--- src/rtl/seg7_pkg.sv ---
// Shared seven-segment definitions: hex decode table, segment constants and
// an index-width helper.
package seg7_pkg;

  localparam logic [6:0] SEG_BLANK = 7'b0000000;
  localparam logic [6:0] SEG_MINUS = 7'b0000001;

  // Bits needed to index `value` items; never less than one.
  function automatic int unsigned clog2(input int unsigned value);
    int unsigned w;
    w = 0;
    while ((64'd1 << w) < 64'(value)) w++;
    return (w == 0) ? 1 : w;
  endfunction

  // Active-high abcdefg pattern, bit 6 = a; b and d are lowercase.
  function automatic logic [6:0] hex_to_seg(input logic [3:0] nibble);
    logic [6:0] seg;
    case (nibble)
      4'h0: seg = 7'b1111110;
      4'h1: seg = 7'b0110000;
      4'h2: seg = 7'b1101101;
      4'h3: seg = 7'b1111001;
      4'h4: seg = 7'b0110011;
      4'h5: seg = 7'b1011011;
      4'h6: seg = 7'b1011111;
      4'h7: seg = 7'b1110000;
      4'h8: seg = 7'b1111111;
      4'h9: seg = 7'b1111011;
      4'hA: seg = 7'b1110111;
      4'hB: seg = 7'b0011111;
      4'hC: seg = 7'b1001110;
      4'hD: seg = 7'b0111101;
      4'hE: seg = 7'b1001111;
      default: seg = 7'b1000111;
    endcase
    return seg;
  endfunction

endpackage

--- src/rtl/seg7_hex_decode.sv ---
// Combinational nibble to active-high seven-segment pattern.
module seg7_hex_decode
  import seg7_pkg::*;
(
  input  logic [3:0] nibble,
  output logic [6:0] seg_c
);

  always_comb seg_c = hex_to_seg(nibble);

endmodule

--- src/rtl/seg7_scan_ctrl.sv ---
// Multiplexed N-digit seven-segment scanner with frame-synchronous update,
// leading-zero suppression and PWM brightness.
module seg7_scan_ctrl
  import seg7_pkg::*;
#(
  parameter int unsigned N_DIGITS       = 8,
  parameter int unsigned DIV_W          = 16,
  parameter int unsigned BRIGHT_W       = 3,
  parameter int unsigned SEG_ACTIVE_LOW = 1,
  parameter int unsigned DIG_ACTIVE_LOW = 1
) (
  input  logic                  clk,
  input  logic                  rst,
  input  logic [4*N_DIGITS-1:0] num,
  input  logic [N_DIGITS-1:0]   dots,
  input  logic [N_DIGITS-1:0]   blank,
  input  logic                  lz_en,
  input  logic                  load,
  input  logic [BRIGHT_W-1:0]   brightness,
  output logic [6:0]            abcdefg,
  output logic                  dot,
  output logic [N_DIGITS-1:0]   anodes,
  output logic                  frame_done
);

  localparam int unsigned IDX_W = clog2(N_DIGITS);
  localparam int unsigned NUM_W = 4 * N_DIGITS;
  localparam logic [6:0]          SEG_OFF  = (SEG_ACTIVE_LOW != 0) ? 7'h7F : 7'h00;
  localparam logic                DOT_OFF  = (SEG_ACTIVE_LOW != 0);
  localparam logic [N_DIGITS-1:0] DIG_OFF  = (DIG_ACTIVE_LOW != 0) ? {N_DIGITS{1'b1}} : '0;
  localparam logic [N_DIGITS-1:0] DIG_ONE  = N_DIGITS'(1);

  logic [DIV_W-1:0]    div_q;
  logic [IDX_W-1:0]    idx_q;
  logic                tick;
  logic                boundary;

  logic [NUM_W-1:0]    sh_num, act_num;
  logic [N_DIGITS-1:0] sh_dots, act_dots;
  logic [N_DIGITS-1:0] sh_blank, act_blank;
  logic                sh_lz, act_lz;
  logic                pending;

  logic [N_DIGITS-1:0] supp;
  logic [3:0]          cur_nib;
  logic [6:0]          dec_seg;
  logic                lit;
  logic                dark;
  logic [6:0]          seg_c;
  logic                dot_c;
  logic [N_DIGITS-1:0] an_c;

  assign tick     = &div_q;
  assign boundary = tick && (idx_q == IDX_W'(N_DIGITS - 1));

  // Refresh divider and digit index.
  always_ff @(posedge clk or posedge rst) begin
    if (rst) begin
      div_q <= '0;
      idx_q <= '0;
    end else begin
      div_q <= div_q + DIV_W'(1);
      if (tick) idx_q <= boundary ? '0 : idx_q + IDX_W'(1);
    end
  end

  // Shadow captures loads; active only changes at the frame boundary.
  always_ff @(posedge clk or posedge rst) begin
    if (rst) begin
      sh_num    <= '0;
      sh_dots   <= '0;
      sh_blank  <= '0;
      sh_lz     <= 1'b0;
      act_num   <= '0;
      act_dots  <= '0;
      act_blank <= '0;
      act_lz    <= 1'b0;
      pending   <= 1'b0;
    end else if (load && boundary) begin
      sh_num    <= num;
      sh_dots   <= dots;
      sh_blank  <= blank;
      sh_lz     <= lz_en;
      act_num   <= num;
      act_dots  <= dots;
      act_blank <= blank;
      act_lz    <= lz_en;
      pending   <= 1'b0;
    end else begin
      if (load) begin
        sh_num   <= num;
        sh_dots  <= dots;
        sh_blank <= blank;
        sh_lz    <= lz_en;
        pending  <= 1'b1;
      end
      if (boundary && pending) begin
        act_num   <= sh_num;
        act_dots  <= sh_dots;
        act_blank <= sh_blank;
        act_lz    <= sh_lz;
        pending   <= 1'b0;
      end
    end
  end

  // A digit is suppressed when it and every higher nibble are zero.
  always_comb begin : lz_mask
    logic zero_run;
    zero_run = 1'b1;
    supp     = '0;
    for (int i = int'(N_DIGITS) - 1; i > 0; i--) begin
      zero_run = zero_run & (act_num[4*i +: 4] == 4'h0);
      supp[i]  = act_lz & zero_run;
    end
  end

  assign cur_nib = act_num[{idx_q, 2'b00} +: 4];

  seg7_hex_decode u_dec (
    .nibble (cur_nib),
    .seg_c  (dec_seg)
  );

  always_comb begin
    lit   = (div_q[DIV_W-1 -: BRIGHT_W] <= brightness);
    dark  = act_blank[idx_q] | supp[idx_q];
    seg_c = (lit && !dark) ? dec_seg : SEG_BLANK;
    dot_c = lit && !dark && act_dots[idx_q];
    an_c  = lit ? (DIG_ONE << idx_q) : '0;
  end

  // Pin register: polarity applied here so reset sits at the inactive level.
  always_ff @(posedge clk or posedge rst) begin
    if (rst) begin
      abcdefg    <= SEG_OFF;
      dot        <= DOT_OFF;
      anodes     <= DIG_OFF;
      frame_done <= 1'b0;
    end else begin
      abcdefg    <= seg_c ^ SEG_OFF;
      dot        <= dot_c ^ DOT_OFF;
      anodes     <= an_c ^ DIG_OFF;
      frame_done <= boundary;
    end
  end

endmodule

--- config.mk ---
export PLATFORM = asap7
export DESIGN_NAME = seg7_scan_ctrl
export DESIGN_NICKNAME = d
export VERILOG_FILES = /design/src/rtl/seg7_pkg.sv /design/src/rtl/seg7_hex_decode.sv /design/src/rtl/seg7_scan_ctrl.sv
export SDC_FILE = /design/constraint.sdc
export NUM_CORES = 1
export LEC_CHECK = 0
export BUFFER_PORTS_ARGS = -buffer_cell BUFx4_ASAP7_75t_R
export CORE_MARGIN = 2.5
export CORE_UTILIZATION = 55
export CORNER = WC
export CTS_CLUSTER_SIZE = 30
export DETAILED_ROUTE_END_ITERATION = 8
export GPL_ROUTABILITY_DRIVEN = 0
export PLACE_DENSITY = 0.77
export SLEW_MARGIN = 10
export SYNTH_ARGS = -nofsm -noshare
export SYNTH_HDL_FRONTEND = slang
export SYNTH_SLANG_ARGS = --single-unit
export TNS_END_PERCENT = 30
--- constraint.sdc ---
# times in ps, capacitances in fF
create_clock -name clk -period 2150 [get_ports clk]
set_clock_uncertainty 15 [all_clocks]
set_input_delay 215 -clock clk [delete_from_list [all_inputs] [get_ports clk]]
set_output_delay 215 -clock clk [all_outputs]
set_load 0.5 [all_outputs]
==> flow_summary.yaml, run 1 <==
power:
  ir_drop_mv: 0.382
  clock_power_share: 0.488
  pwr-share-comb: 0.087
  p_leak_nw: 1200
  p_int_w: 0.0000888
  p_per_area_nw_per_um2: 1060
  power.net_switching_w: 0.0000290
  sw_frac_of_total: 0.244
  pwr-share-seq: 0.424
floorplan:
  die_w_um: 18.0
  boundaryPins: 72
  coreArea_um2: 164
  rows: 47
  dieArea_um2: 323
  initial_core_util: 0.564
  die_h_um: 18.0
synth:
  synth_most_common_cell: "DFFASRHQNx1"
  ys.warnings.count: 1
  yosys-top-cells-count: "135 x DFFASRHQNx1, 67 x AO21x1, 60 x NAND2x1"
  synth-main-ff-cell: "DFFASRHQNx1"
  netlist_top_cells_area: "DFFASRHQNx1 55%, AO21x1 6.3%, OA21x2 6.2%"
  ys_types: 31
  synth_seq_cells: 135
  syn_area_um2: 92.5
  synth-seq-area-share: 0.554
  syn_avg_cell_area_um2: 0.161
  yosysTopAreaCellShare: 0.554
  ys_async_sr_fraction: 1.00
  synth_top_area_cell: "DFFASRHQNx1"
  postSynthCellCount: 575
clock_network:
  ctsHoldBuffers: 0
  cts_sinks: 135
  post_cts_resized: 0
  postCtsSetupBuffers: 0
  htreeDepth: 4
  clk_path_buf_depth: 2
  clockRootBuffer: "BUFx4"
  cts_buffers: 17
  clk_latency_ps: 124
  clkTransAtPathRegs_ps: 21
  cts_tree: "done"
hold_path:
  min-delay-start: "div_q[0]"
  hold_class: "reg2reg"
critical_path:
  startpoint_type: "flip-flop"
  end_kind: "flip-flop"
  path_class: "reg2reg"
  cp_data_required_time_ps: 2245
  worstReg2RegStart: "div_q[0]"
  path_max_fanout: 81
  crit_start: "div_q[0]"
  critPathArrivalTime_ps: 912
layout:
  drive_gt1_frac: 0.306
  num_antenna_cells: 0
  num-fill-cells: 830
  area_growth_pct: 21.0
  multi_input_area_um2: 36.6
  fin_nets: 830
  seqCellArea_um2: 51.2
global_route:
  grtUsagem2: 0.144
  gr-usage-m3: 0.121
  grt_pass1_vias: 5494
  grt_use_m4: 0.0291
  grt_max_degree: 106
  track_usage: 0.0647
  overflow: 0
  grt_pass1_wl_um: 2740
  busiest_layer: "M2"
route:
  wl_per_cell_um: 1.91
  num_vias: 5874
  first_pass_iters: 4
  ant_nets: 0
  drt-vias-per-instance: 6.66
  routed_wl_um: 1680
  drt_iter0_drc: 173
  route.detailed.drc: 0
place:
  dpl.hpwl_um: 1230
  numPortBuffers: 71
timing:
  period_share: 0.380
  fmax_mhz: 1220
  setup_tns_ps: 0
  rsz0062_at_grt: "no"
  fin_hold_ws_ps: 77.5
  slew_viol_final: 0
  finalCriticalPeriod_ps: 817
  worst_pin_slew_ps: 245
  slew_headroom: 0.233
  setup_viol: 0
  hold_viol_final: 0
status:
  outcome: "finished, final reports clean"
flow_run:
  cap_violations: 0
area by class of cell:
type	instances	area share
clock buffers	24	0.0403
clock inverters	8	0.00639
inverters	34	0.0145
multi-input cells	375	0.328
flip-flops and latches	135	0.458
well taps	94	0.0245
tie cells	135	0.0528
repair buffers	77	0.0764
worst max-delay path, stage by stage, from the launching register on:
cell and delay [ps]:
DFFASRHQNx1 118, OR4x1 89, OR5x1 101, OR5x1 97, OR2x2 58, INVx4 16
OA21x2 62, BUFx5 124, NOR2x1 46, AO21x1 41
through the flow:
step	power [W]	cell area, um2	util	instances	setup slack (ps)
final	0.000119	112	0.683	882	1333
after global routing	0.000122	112	0.683	882	1314
after CTS	0.000119	111	0.677	880	1353
after detailed placement	0.0000615	106	0.646	848	1357
after global placement	0.0000613	106	0.646	848	1371
after floorplan	0.0000590	98.3	-	709	1058
logic make-up (layout without fill, tap and decap cells):
logic type      Yosys count  after routing  share of synthesized area
simple gates            198            198                      0.190
compound gates          162            162                      0.181
flops                   135            135                      0.554
buf+inv                  64            143                     0.0498
xor+xnor                 12             12                     0.0208
fa+ha+maj                 3              3                    0.00426
other cells               1            135                   0.000473
sequential cells by signal, summed over array words and instances, names as in the netlist, 3 cells and up:
signal and flops:
abcdefg 7, act_blank 8, act_dots 8, act_num 32, anodes 8, div_q 16, idx_q 3, sh_blank 8
sh_dots 8, sh_num 32
layout by cell type, fill, tap and decap left out, drive strengths merged:
master / n
AND2: 34
AND3: 10
AND4: 8
AND5: 2
AO21: 67
AO22: 7
AO221: 4
AO32: 2
AOI211: 2
AOI221: 2
BUF: 101
DFFASRHQN: 135
INV: 42
MAJ: 3
NAND2: 60
NOR2: 48
OA21: 56
OA211: 11
OAI21: 8
OAI22: 3
OR2: 13
OR3: 19
OR4: 2
OR5: 2
TIEHI: 135
XNOR2: 3
XOR2: 9
routing by layer:
layer,vias to the layer above,part of all wire,wire (um)
M1,2201,-,-
M2,3252,0.37,626
M3,357,0.48,810
M4,64,0.10,175
M5,0,0.041,69
M6,0,0,0
M7,-,0,0
power groups by stage:
stage                      clock, W  sequential, W  combinational, W
final                     0.0000581      0.0000505         0.0000104
after global routing      0.0000609      0.0000505         0.0000110
after CTS                 0.0000588      0.0000505        0.00000993
after detailed placement          0      0.0000516        0.00000990
after global placement            0      0.0000515        0.00000977
after floorplan                   0      0.0000519        0.00000708
worst paths after layout:
check                               to  slack [ps]  cells after the start
max                         act_num[9]        1333                      9
min                           div_q[0]          77                      0
max reg2reg                 act_num[9]        1333                      9
min reg2reg                   div_q[0]          77                      0
max in group asynchronous  sh_blank[5]        1769                      5
min in group asynchronous     div_q[6]         111                      2
(Power assumes the default switching activity.)
==> run 2, diff against run 1 <==
--- a/config.mk
+++ b/config.mk
@@ -5,6 +5,7 @@
 export SDC_FILE = /design/constraint.sdc
 export NUM_CORES = 1
 export LEC_CHECK = 0
+export ABC_AREA = 1
 export BUFFER_PORTS_ARGS = -buffer_cell BUFx4_ASAP7_75t_R
 export CORE_MARGIN = 2.5
 export CORE_UTILIZATION = 55
@@ -12,7 +13,7 @@
 export CTS_CLUSTER_SIZE = 30
 export DETAILED_ROUTE_END_ITERATION = 8
 export GPL_ROUTABILITY_DRIVEN = 0
-export PLACE_DENSITY = 0.77
+export PLACE_DENSITY = 0.79
 export SLEW_MARGIN = 10
 export SYNTH_ARGS = -nofsm -noshare
 export SYNTH_HDL_FRONTEND = slang
==> constraint.sdc (replaced) <==
# times in ps, capacitances in fF
create_clock -name clk -period 660 [get_ports clk]
set_clock_uncertainty 15 [all_clocks]
set_input_delay 66 -clock clk [delete_from_list [all_inputs] [get_ports clk]]
set_output_delay 66 -clock clk [all_outputs]
set_load 0.5 [all_outputs]
==> run 2 against run 1 <==
  * Global-route usage decreased by 0.17 points
  * Total power increased to 3.5 times the previous value
  * First-iteration DRC count increased by 8.7%
==> flow_summary.yaml, run 2 <==
synth:
  syn_area_um2: 117
  synth_most_common_cell: "DFFASRHQNx1"
  yosys-top-cells-count: "135 x DFFASRHQNx1, 88 x NOR2x1, 81 x INVx1"
  syn_avg_cell_area_um2: 0.148
  synth-seq-area-share: 0.438
  postSynthCellCount: 787
  synth-main-ff-cell: "DFFASRHQNx1"
  ys.warnings.count: 1
  synth_top_area_cell: "DFFASRHQNx1"
  ys_async_sr_fraction: 1.00
  yosysTopAreaCellShare: 0.438
  ys_types: 31
  synth_seq_cells: 135
  netlist_top_cells_area: "DFFASRHQNx1 44%, NOR2x1 6.6%, NOR3x1 6.5%"
route:
  drt-vias-per-instance: 6.23
  first_pass_iters: 4
  routed_wl_um: 2020
  wl_per_cell_um: 1.75
  ant_nets: 0
  drt_iter0_drc: 188
  num_vias: 7218
  route.detailed.drc: 0
critical_path:
  worstReg2RegStart: "div_q[0]"
  timing.reg2reg.setup_slack_ps: 93
  critical_path_buf_inv_count: 2
  slowest_delay_ps: 108
  critPathSlowestCell: "DFFASRHQNx1"
  crit_start: "div_q[0]"
  cp_top_family: "simple AND/OR/NAND/NOR gates"
  cp.depth: 9
  cp_data_required_time_ps: 735
  end_kind: "flip-flop"
  path_max_fanout: 36
  path_cells: "NOR2x2 -> NAND2x2 -> NOR3x2 -> NAND2x2 -> NOR3x2 -> INVx5 -> BUFx3 -> NOR3x1 -> NOR2x2"
  reg2reg_depth: 9
  path_class: "reg2reg"
  critPathArrivalTime_ps: 643
  startpoint_type: "flip-flop"
  r2r_end: "act_num[25]"
layout:
  fin_nets: 1095
  drive_gt1_frac: 0.345
  post-route-util: 0.669
  area_growth_pct: 19.1
  layout_common_cells: "135 x DFFASRHQNx1, 135 x TIEHIx1, 112 x BUFx2"
  largestRegisters: "act_num x32, sh_num x32, div_q x16"
  num_antenna_cells: 0
  fin_cells: 1159
timing:
  period_share: 0.859
  fmax_mhz: 1760
  rsz0062_at_grt: "no"
  finalCriticalPeriod_ps: 567
  slew_headroom: 0.296
  fin_hold_ws_ps: 23.1
  setup_tns_ps: 0
  worst_pin_slew_ps: 225
  slew_viol_final: 0
  setup_viol: 0
  hold_viol_final: 0
clock_network:
  cts_tree: "done"
  clk_latency_ps: 124
  clk_path_buf_depth: 2
  clockRootBuffer: "BUFx4"
  clkTransAtPathRegs_ps: 22
  htreeDepth: 4
  cts_buffers: 17
  cts_sinks: 135
  postCtsSetupBuffers: 0
floorplan:
  coreArea_um2: 208
  boundaryPins: 72
  die_w_um: 19.6
  die_h_um: 19.6
  initial_core_util: 0.561
  rows: 53
  dieArea_um2: 383
hold_path:
  hold_end: "anodes[0]"
  min-delay-start: "brightness[2]"
  hold_class: "in2reg"
  worstHoldPathCells: 4
global_route:
  grt_max_degree: 74
  overflow: 0
  track_usage: 0.0629
  grt_pass1_vias: 6566
  grt_pass1_wl_um: 3230
status:
  outcome: "finished, final reports clean"
place:
  placed_cells: 1028
  numPortBuffers: 71
  dpl.hpwl_um: 1430
flow_run:
  cap_violations: 0
power:
  ir_drop_mv: 1.43
  total_power_w: 0.000420
  p_leak_nw: 1390
  p_per_area_nw_per_um2: 3020
## run 2: changes by cell type after synthesis, moves of 11 or more
| cell | delta |
|---|---|
| AND2x2 | -24 |
| NAND2x1 | -21 |
| NOR2x1 | +40 |
| OA211x2 | -11 |
| BUFx2 | +52 |
| OR3x1 | -11 |
| NOR2x2 | +48 |
| OAI21x1 | +29 |
| NOR3x1 | +47 |
| AOI21x1 | +37 |
| INVx1 | +48 |
## run 2: cell families (layout without fill, tap and decap cells)
group / Yosys count / after routing / synth area share
AOI/OAI and AO/OA: 200 / 200 / 0.181
xor gates and xnor gates: 11 / 11 / 0.0151
buffers and inverters: 175 / 307 / 0.104
DFF: 135 / 135 / 0.438
other: 1 / 135 / 0.000375
and+or+nand+nor: 265 / 265 / 0.261
## run 2: worst max path at each step
| stage | end | slack [ps] |
|---|---|---|
| after global routing | act_num[26] | 79 |
| after detailed placement | abcdefg[3] | 109 |
| final | act_num[25] | 93 |
| after global placement | abcdefg[3] | 113 |
| after floorplan | abcdefg[0] | 147 |
| after CTS | abcdefg[3] | 106 |
## run 2: cell type report
class | instances | area [um2]
clock buffers | 26 | 4.56
fillers | 1019 | 68.9
well taps | 106 | 3.09
inverters | 85 | 3.91
tie cells | 135 | 5.90
repair buffers | 190 | 16.5
clock inverters | 6 | 0.467
multi-input cells | 476 | 53.4
flip-flops and latches | 135 | 51.2
## run 2: through the flow
stage / worst slack, ps / instance area (um2)
floorplan: 147 / 123
global placement: 113 / 127
detailed placement: 109 / 127
CTS: 106 / 136
global route: 78.7 / 139
finish: 92.8 / 139
## run 2: layer usage
metal | global-route usage | vias up | wire [um]
M1 | - | 2853 | -
M2 | 0.144 | 4005 | 754
M3 | 0.121 | 307 | 1010
M4 | 0.0242 | 53 | 175
M5 | 0.0201 | 0 | 88
M6 | 0 | 0 | 0
M7 | 0 | - | 0
## run 2: timing repair
action | CTS | global route
hold buffers | 56 | 43
gates resized for setup | 0 | 0
endpoints found under the hold margin | 109 | 59
## run 2: report_power, final
part | leakage [nW] | internal (W) | switching [W]
clock network | 97.8 | 0.000112 | 0.0000726
registers | 338 | 0.000162 | 0.00000716
logic | 958 | 0.0000308 | 0.0000339
## run 2: worst register-to-register path, stage delays in order (launching register included)
cell and delay [ps]:
DFFASRHQNx1 108, NOR2x2 39, NAND2x2 38, NOR3x2 41
NAND2x2 50, NOR3x2 38, INVx5 48, BUFx3 104
NOR3x1 34, NOR2x2 19
==> run 3, diff against run 2 <==
--- a/config.mk
+++ b/config.mk
@@ -5,15 +5,14 @@
 export SDC_FILE = /design/constraint.sdc
 export NUM_CORES = 1
 export LEC_CHECK = 0
-export ABC_AREA = 1
 export BUFFER_PORTS_ARGS = -buffer_cell BUFx4_ASAP7_75t_R
 export CORE_MARGIN = 2.5
-export CORE_UTILIZATION = 55
+export CORE_UTILIZATION = 54
 export CORNER = WC
 export CTS_CLUSTER_SIZE = 30
 export DETAILED_ROUTE_END_ITERATION = 8
 export GPL_ROUTABILITY_DRIVEN = 0
-export PLACE_DENSITY = 0.79
+export PLACE_DENSITY = 0.82
 export SLEW_MARGIN = 10
 export SYNTH_ARGS = -nofsm -noshare
 export SYNTH_HDL_FRONTEND = slang
==> run 3 against run 2 <==
  * Clock power rose by 6%
  * First-iteration DRC count fell by 1.6%
  * Combinational power fell by 38%
  * Hold slack got worse by 16 ps
  * Count of clock-buffer cells in the layout fell by 2
  * Die area fell by 15%
  * Via count fell by 9.3%
  * Core utilization rose by 6.1 points
  * Non-clock buffer count rose by 4
  * Critical endpoint is now act_num[10]
  * Largest cell class is now flip-flops and latches
  * Largest power group unchanged
==> flow_summary.yaml, run 3 (synthesized netlist as in run 1, its figures left out) <==
global_route:
  track_usage: 0.0724
  grt_pass1_vias: 6080
  grt_max_degree: 100
  overflow: 0
  grt_pass1_wl_um: 3090
critical_path:
  cp_data_required_time_ps: 758
  startpoint_type: "flip-flop"
  path_cells: "OR4x1 -> OR5x1 -> OR5x1 -> OR2x2 -> INVx4 -> OA21x2 -> BUFx6f -> NOR2x1 -> AO21x1"
  cp_top_family: "simple AND/OR/NAND/NOR gates"
  critPathArrivalTime_ps: 740
  slowest_delay_ps: 107
  path_class: "reg2reg"
  cpMostUsedCell: "OR5x1"
  end_kind: "flip-flop"
  critical_path_buf_inv_count: 2
  critPathSlowestCell: "DFFASRHQNx1"
  path_max_fanout: 46
floorplan:
  rows: 47
  die_w_um: 18.1
  boundaryPins: 72
  die_h_um: 18.1
  coreArea_um2: 165
  dieArea_um2: 327
  initial_core_util: 0.560
power:
  p_leak_nw: 1330
  p_per_area_nw_per_um2: 3320
  ir_drop_mv: 1.49
  total_power_w: 0.000400
hold_path:
  hold_class: "in2reg"
timing:
  setup_viol: 0
  fin_hold_ws_ps: 6.85
  slew_viol_final: 0
  worst_pin_slew_ps: 222
  period_share: 0.973
  finalCriticalPeriod_ps: 642
  setup_tns_ps: 0
  fmax_mhz: 1560
  setup_ws_ps: 17.6
  hold_viol_final: 0
  slew_headroom: 0.306
  rsz0062_at_grt: "no"
clock_network:
  clockRootBuffer: "BUFx4"
  cts_sinks: 135
  clk_path_buf_depth: 2
  postCtsSetupBuffers: 0
  cts_buffers: 17
  htreeDepth: 4
  clk_latency_ps: 126
  clkTransAtPathRegs_ps: 22
  cts_tree: "done"
route:
  wl_m4_um: 211
  drt_iter0_drc: 185
  ant_nets: 0
  highest_layer: "M5"
  dr_wl_m3_um: 983
  first_pass_iters: 4
  num_vias: 6544
  wl_per_cell_um: 1.91
  wl_m2_um: 643
  routed_wl_um: 1910
  route.detailed.drc: 0
  drt-vias-per-instance: 6.55
status:
  outcome: "finished, final reports clean"
place:
  dpl_worst_slack_ps: 38.4
  dpl.hpwl_um: 1350
  numPortBuffers: 71
layout:
  drive_gt1_frac: 0.396
  largestRegisters: "act_num x32, sh_num x32, div_q x16"
  area_growth_pct: 30.3
  post-route-util: 0.729
  num_antenna_cells: 0
  layout_common_cells: "135 x DFFASRHQNx1, 135 x TIEHIx1, 116 x BUFx2"
  fin_nets: 947
flow_run:
  cap_violations: 0
run 3: cell types whose count changed in the layout (fill, tap and decap cells not counted), moves of 6 or more:
cell / previous run / this run
INVx1: 80 / 31
NOR2x2: 48 / 0
NOR3x1: 47 / 0
NOR2x1: 88 / 48
AOI21x1: 37 / 0
OAI21x1: 37 / 8
AND2x2: 10 / 34
NAND2x1: 39 / 60
OA211x2: 0 / 11
OR3x1: 8 / 19
AO21x1: 58 / 67
OR2x2: 6 / 13
NAND3x1: 6 / 0
run 3: final cells by class:
type                    count  area [um2]
multi-input cells         375        36.6
well taps                  94        2.74
inverters                  34        1.65
clock buffers              24        4.71
repair buffers            194        17.0
flip-flops and latches    135        51.2
clock inverters             8       0.685
tie cells                 135        5.90
fillers                   679        44.7
run 3: final timing paths:
| kind | cells after the start | startpoint | slack, ps | to |
|---|---|---|---|---|
| worst max-delay path | 9 | div_q[6] | 18 | act_num[10] |
| worst min-delay path | 3 | num[8] | 7 | sh_num[8] |
| worst max register to register | 9 | div_q[6] | 18 | act_num[10] |
| worst min register to register | 2 | sh_num[10] | 80 | sh_num[10] |
| max in group asynchronous | 6 | rst | 449 | act_num[30] |
| min in group asynchronous | 4 | rst | 8 | div_q[15] |
run 3: what timing repair did:
item,CTS,global route
hold endpoints to repair,61,42
resized for setup,0,0
hold buffers,80,21
endpoints found under the setup margin,0,0
run 3: tightest hold or removal path, delay by kind of cell:
kind / cells / cell delay, ps
AO/OA/AOI/OAI: 1 / 41
buffers and inverters: 2 / 60
run 3: where the power goes:
part	internal (W)	leakage [nW]	switching, W
sequential	0.000160	368	0.00000296
combinational	0.0000204	853	0.0000196
clock	0.000120	107	0.0000759
total	0.000301	1330	0.0000984
run 3: through the flow:
stage               cell area (um2)  std cells
CTS                             118        976
finish                          120        999
global placement                107        864
detailed placement              107        864
floorplan                      98.3        709
global route                    120        999
run 3: per-layer routing:
| metal | up-vias | GRT usage |
|---|---|---|
| M7 | - | 0 |
| M2 | 3604 | 0.153 |
| M5 | 0 | 0.0237 |
| M1 | 2435 | - |
| M6 | 0 | 0 |
| M4 | 57 | 0.0296 |
| M3 | 448 | 0.148 |
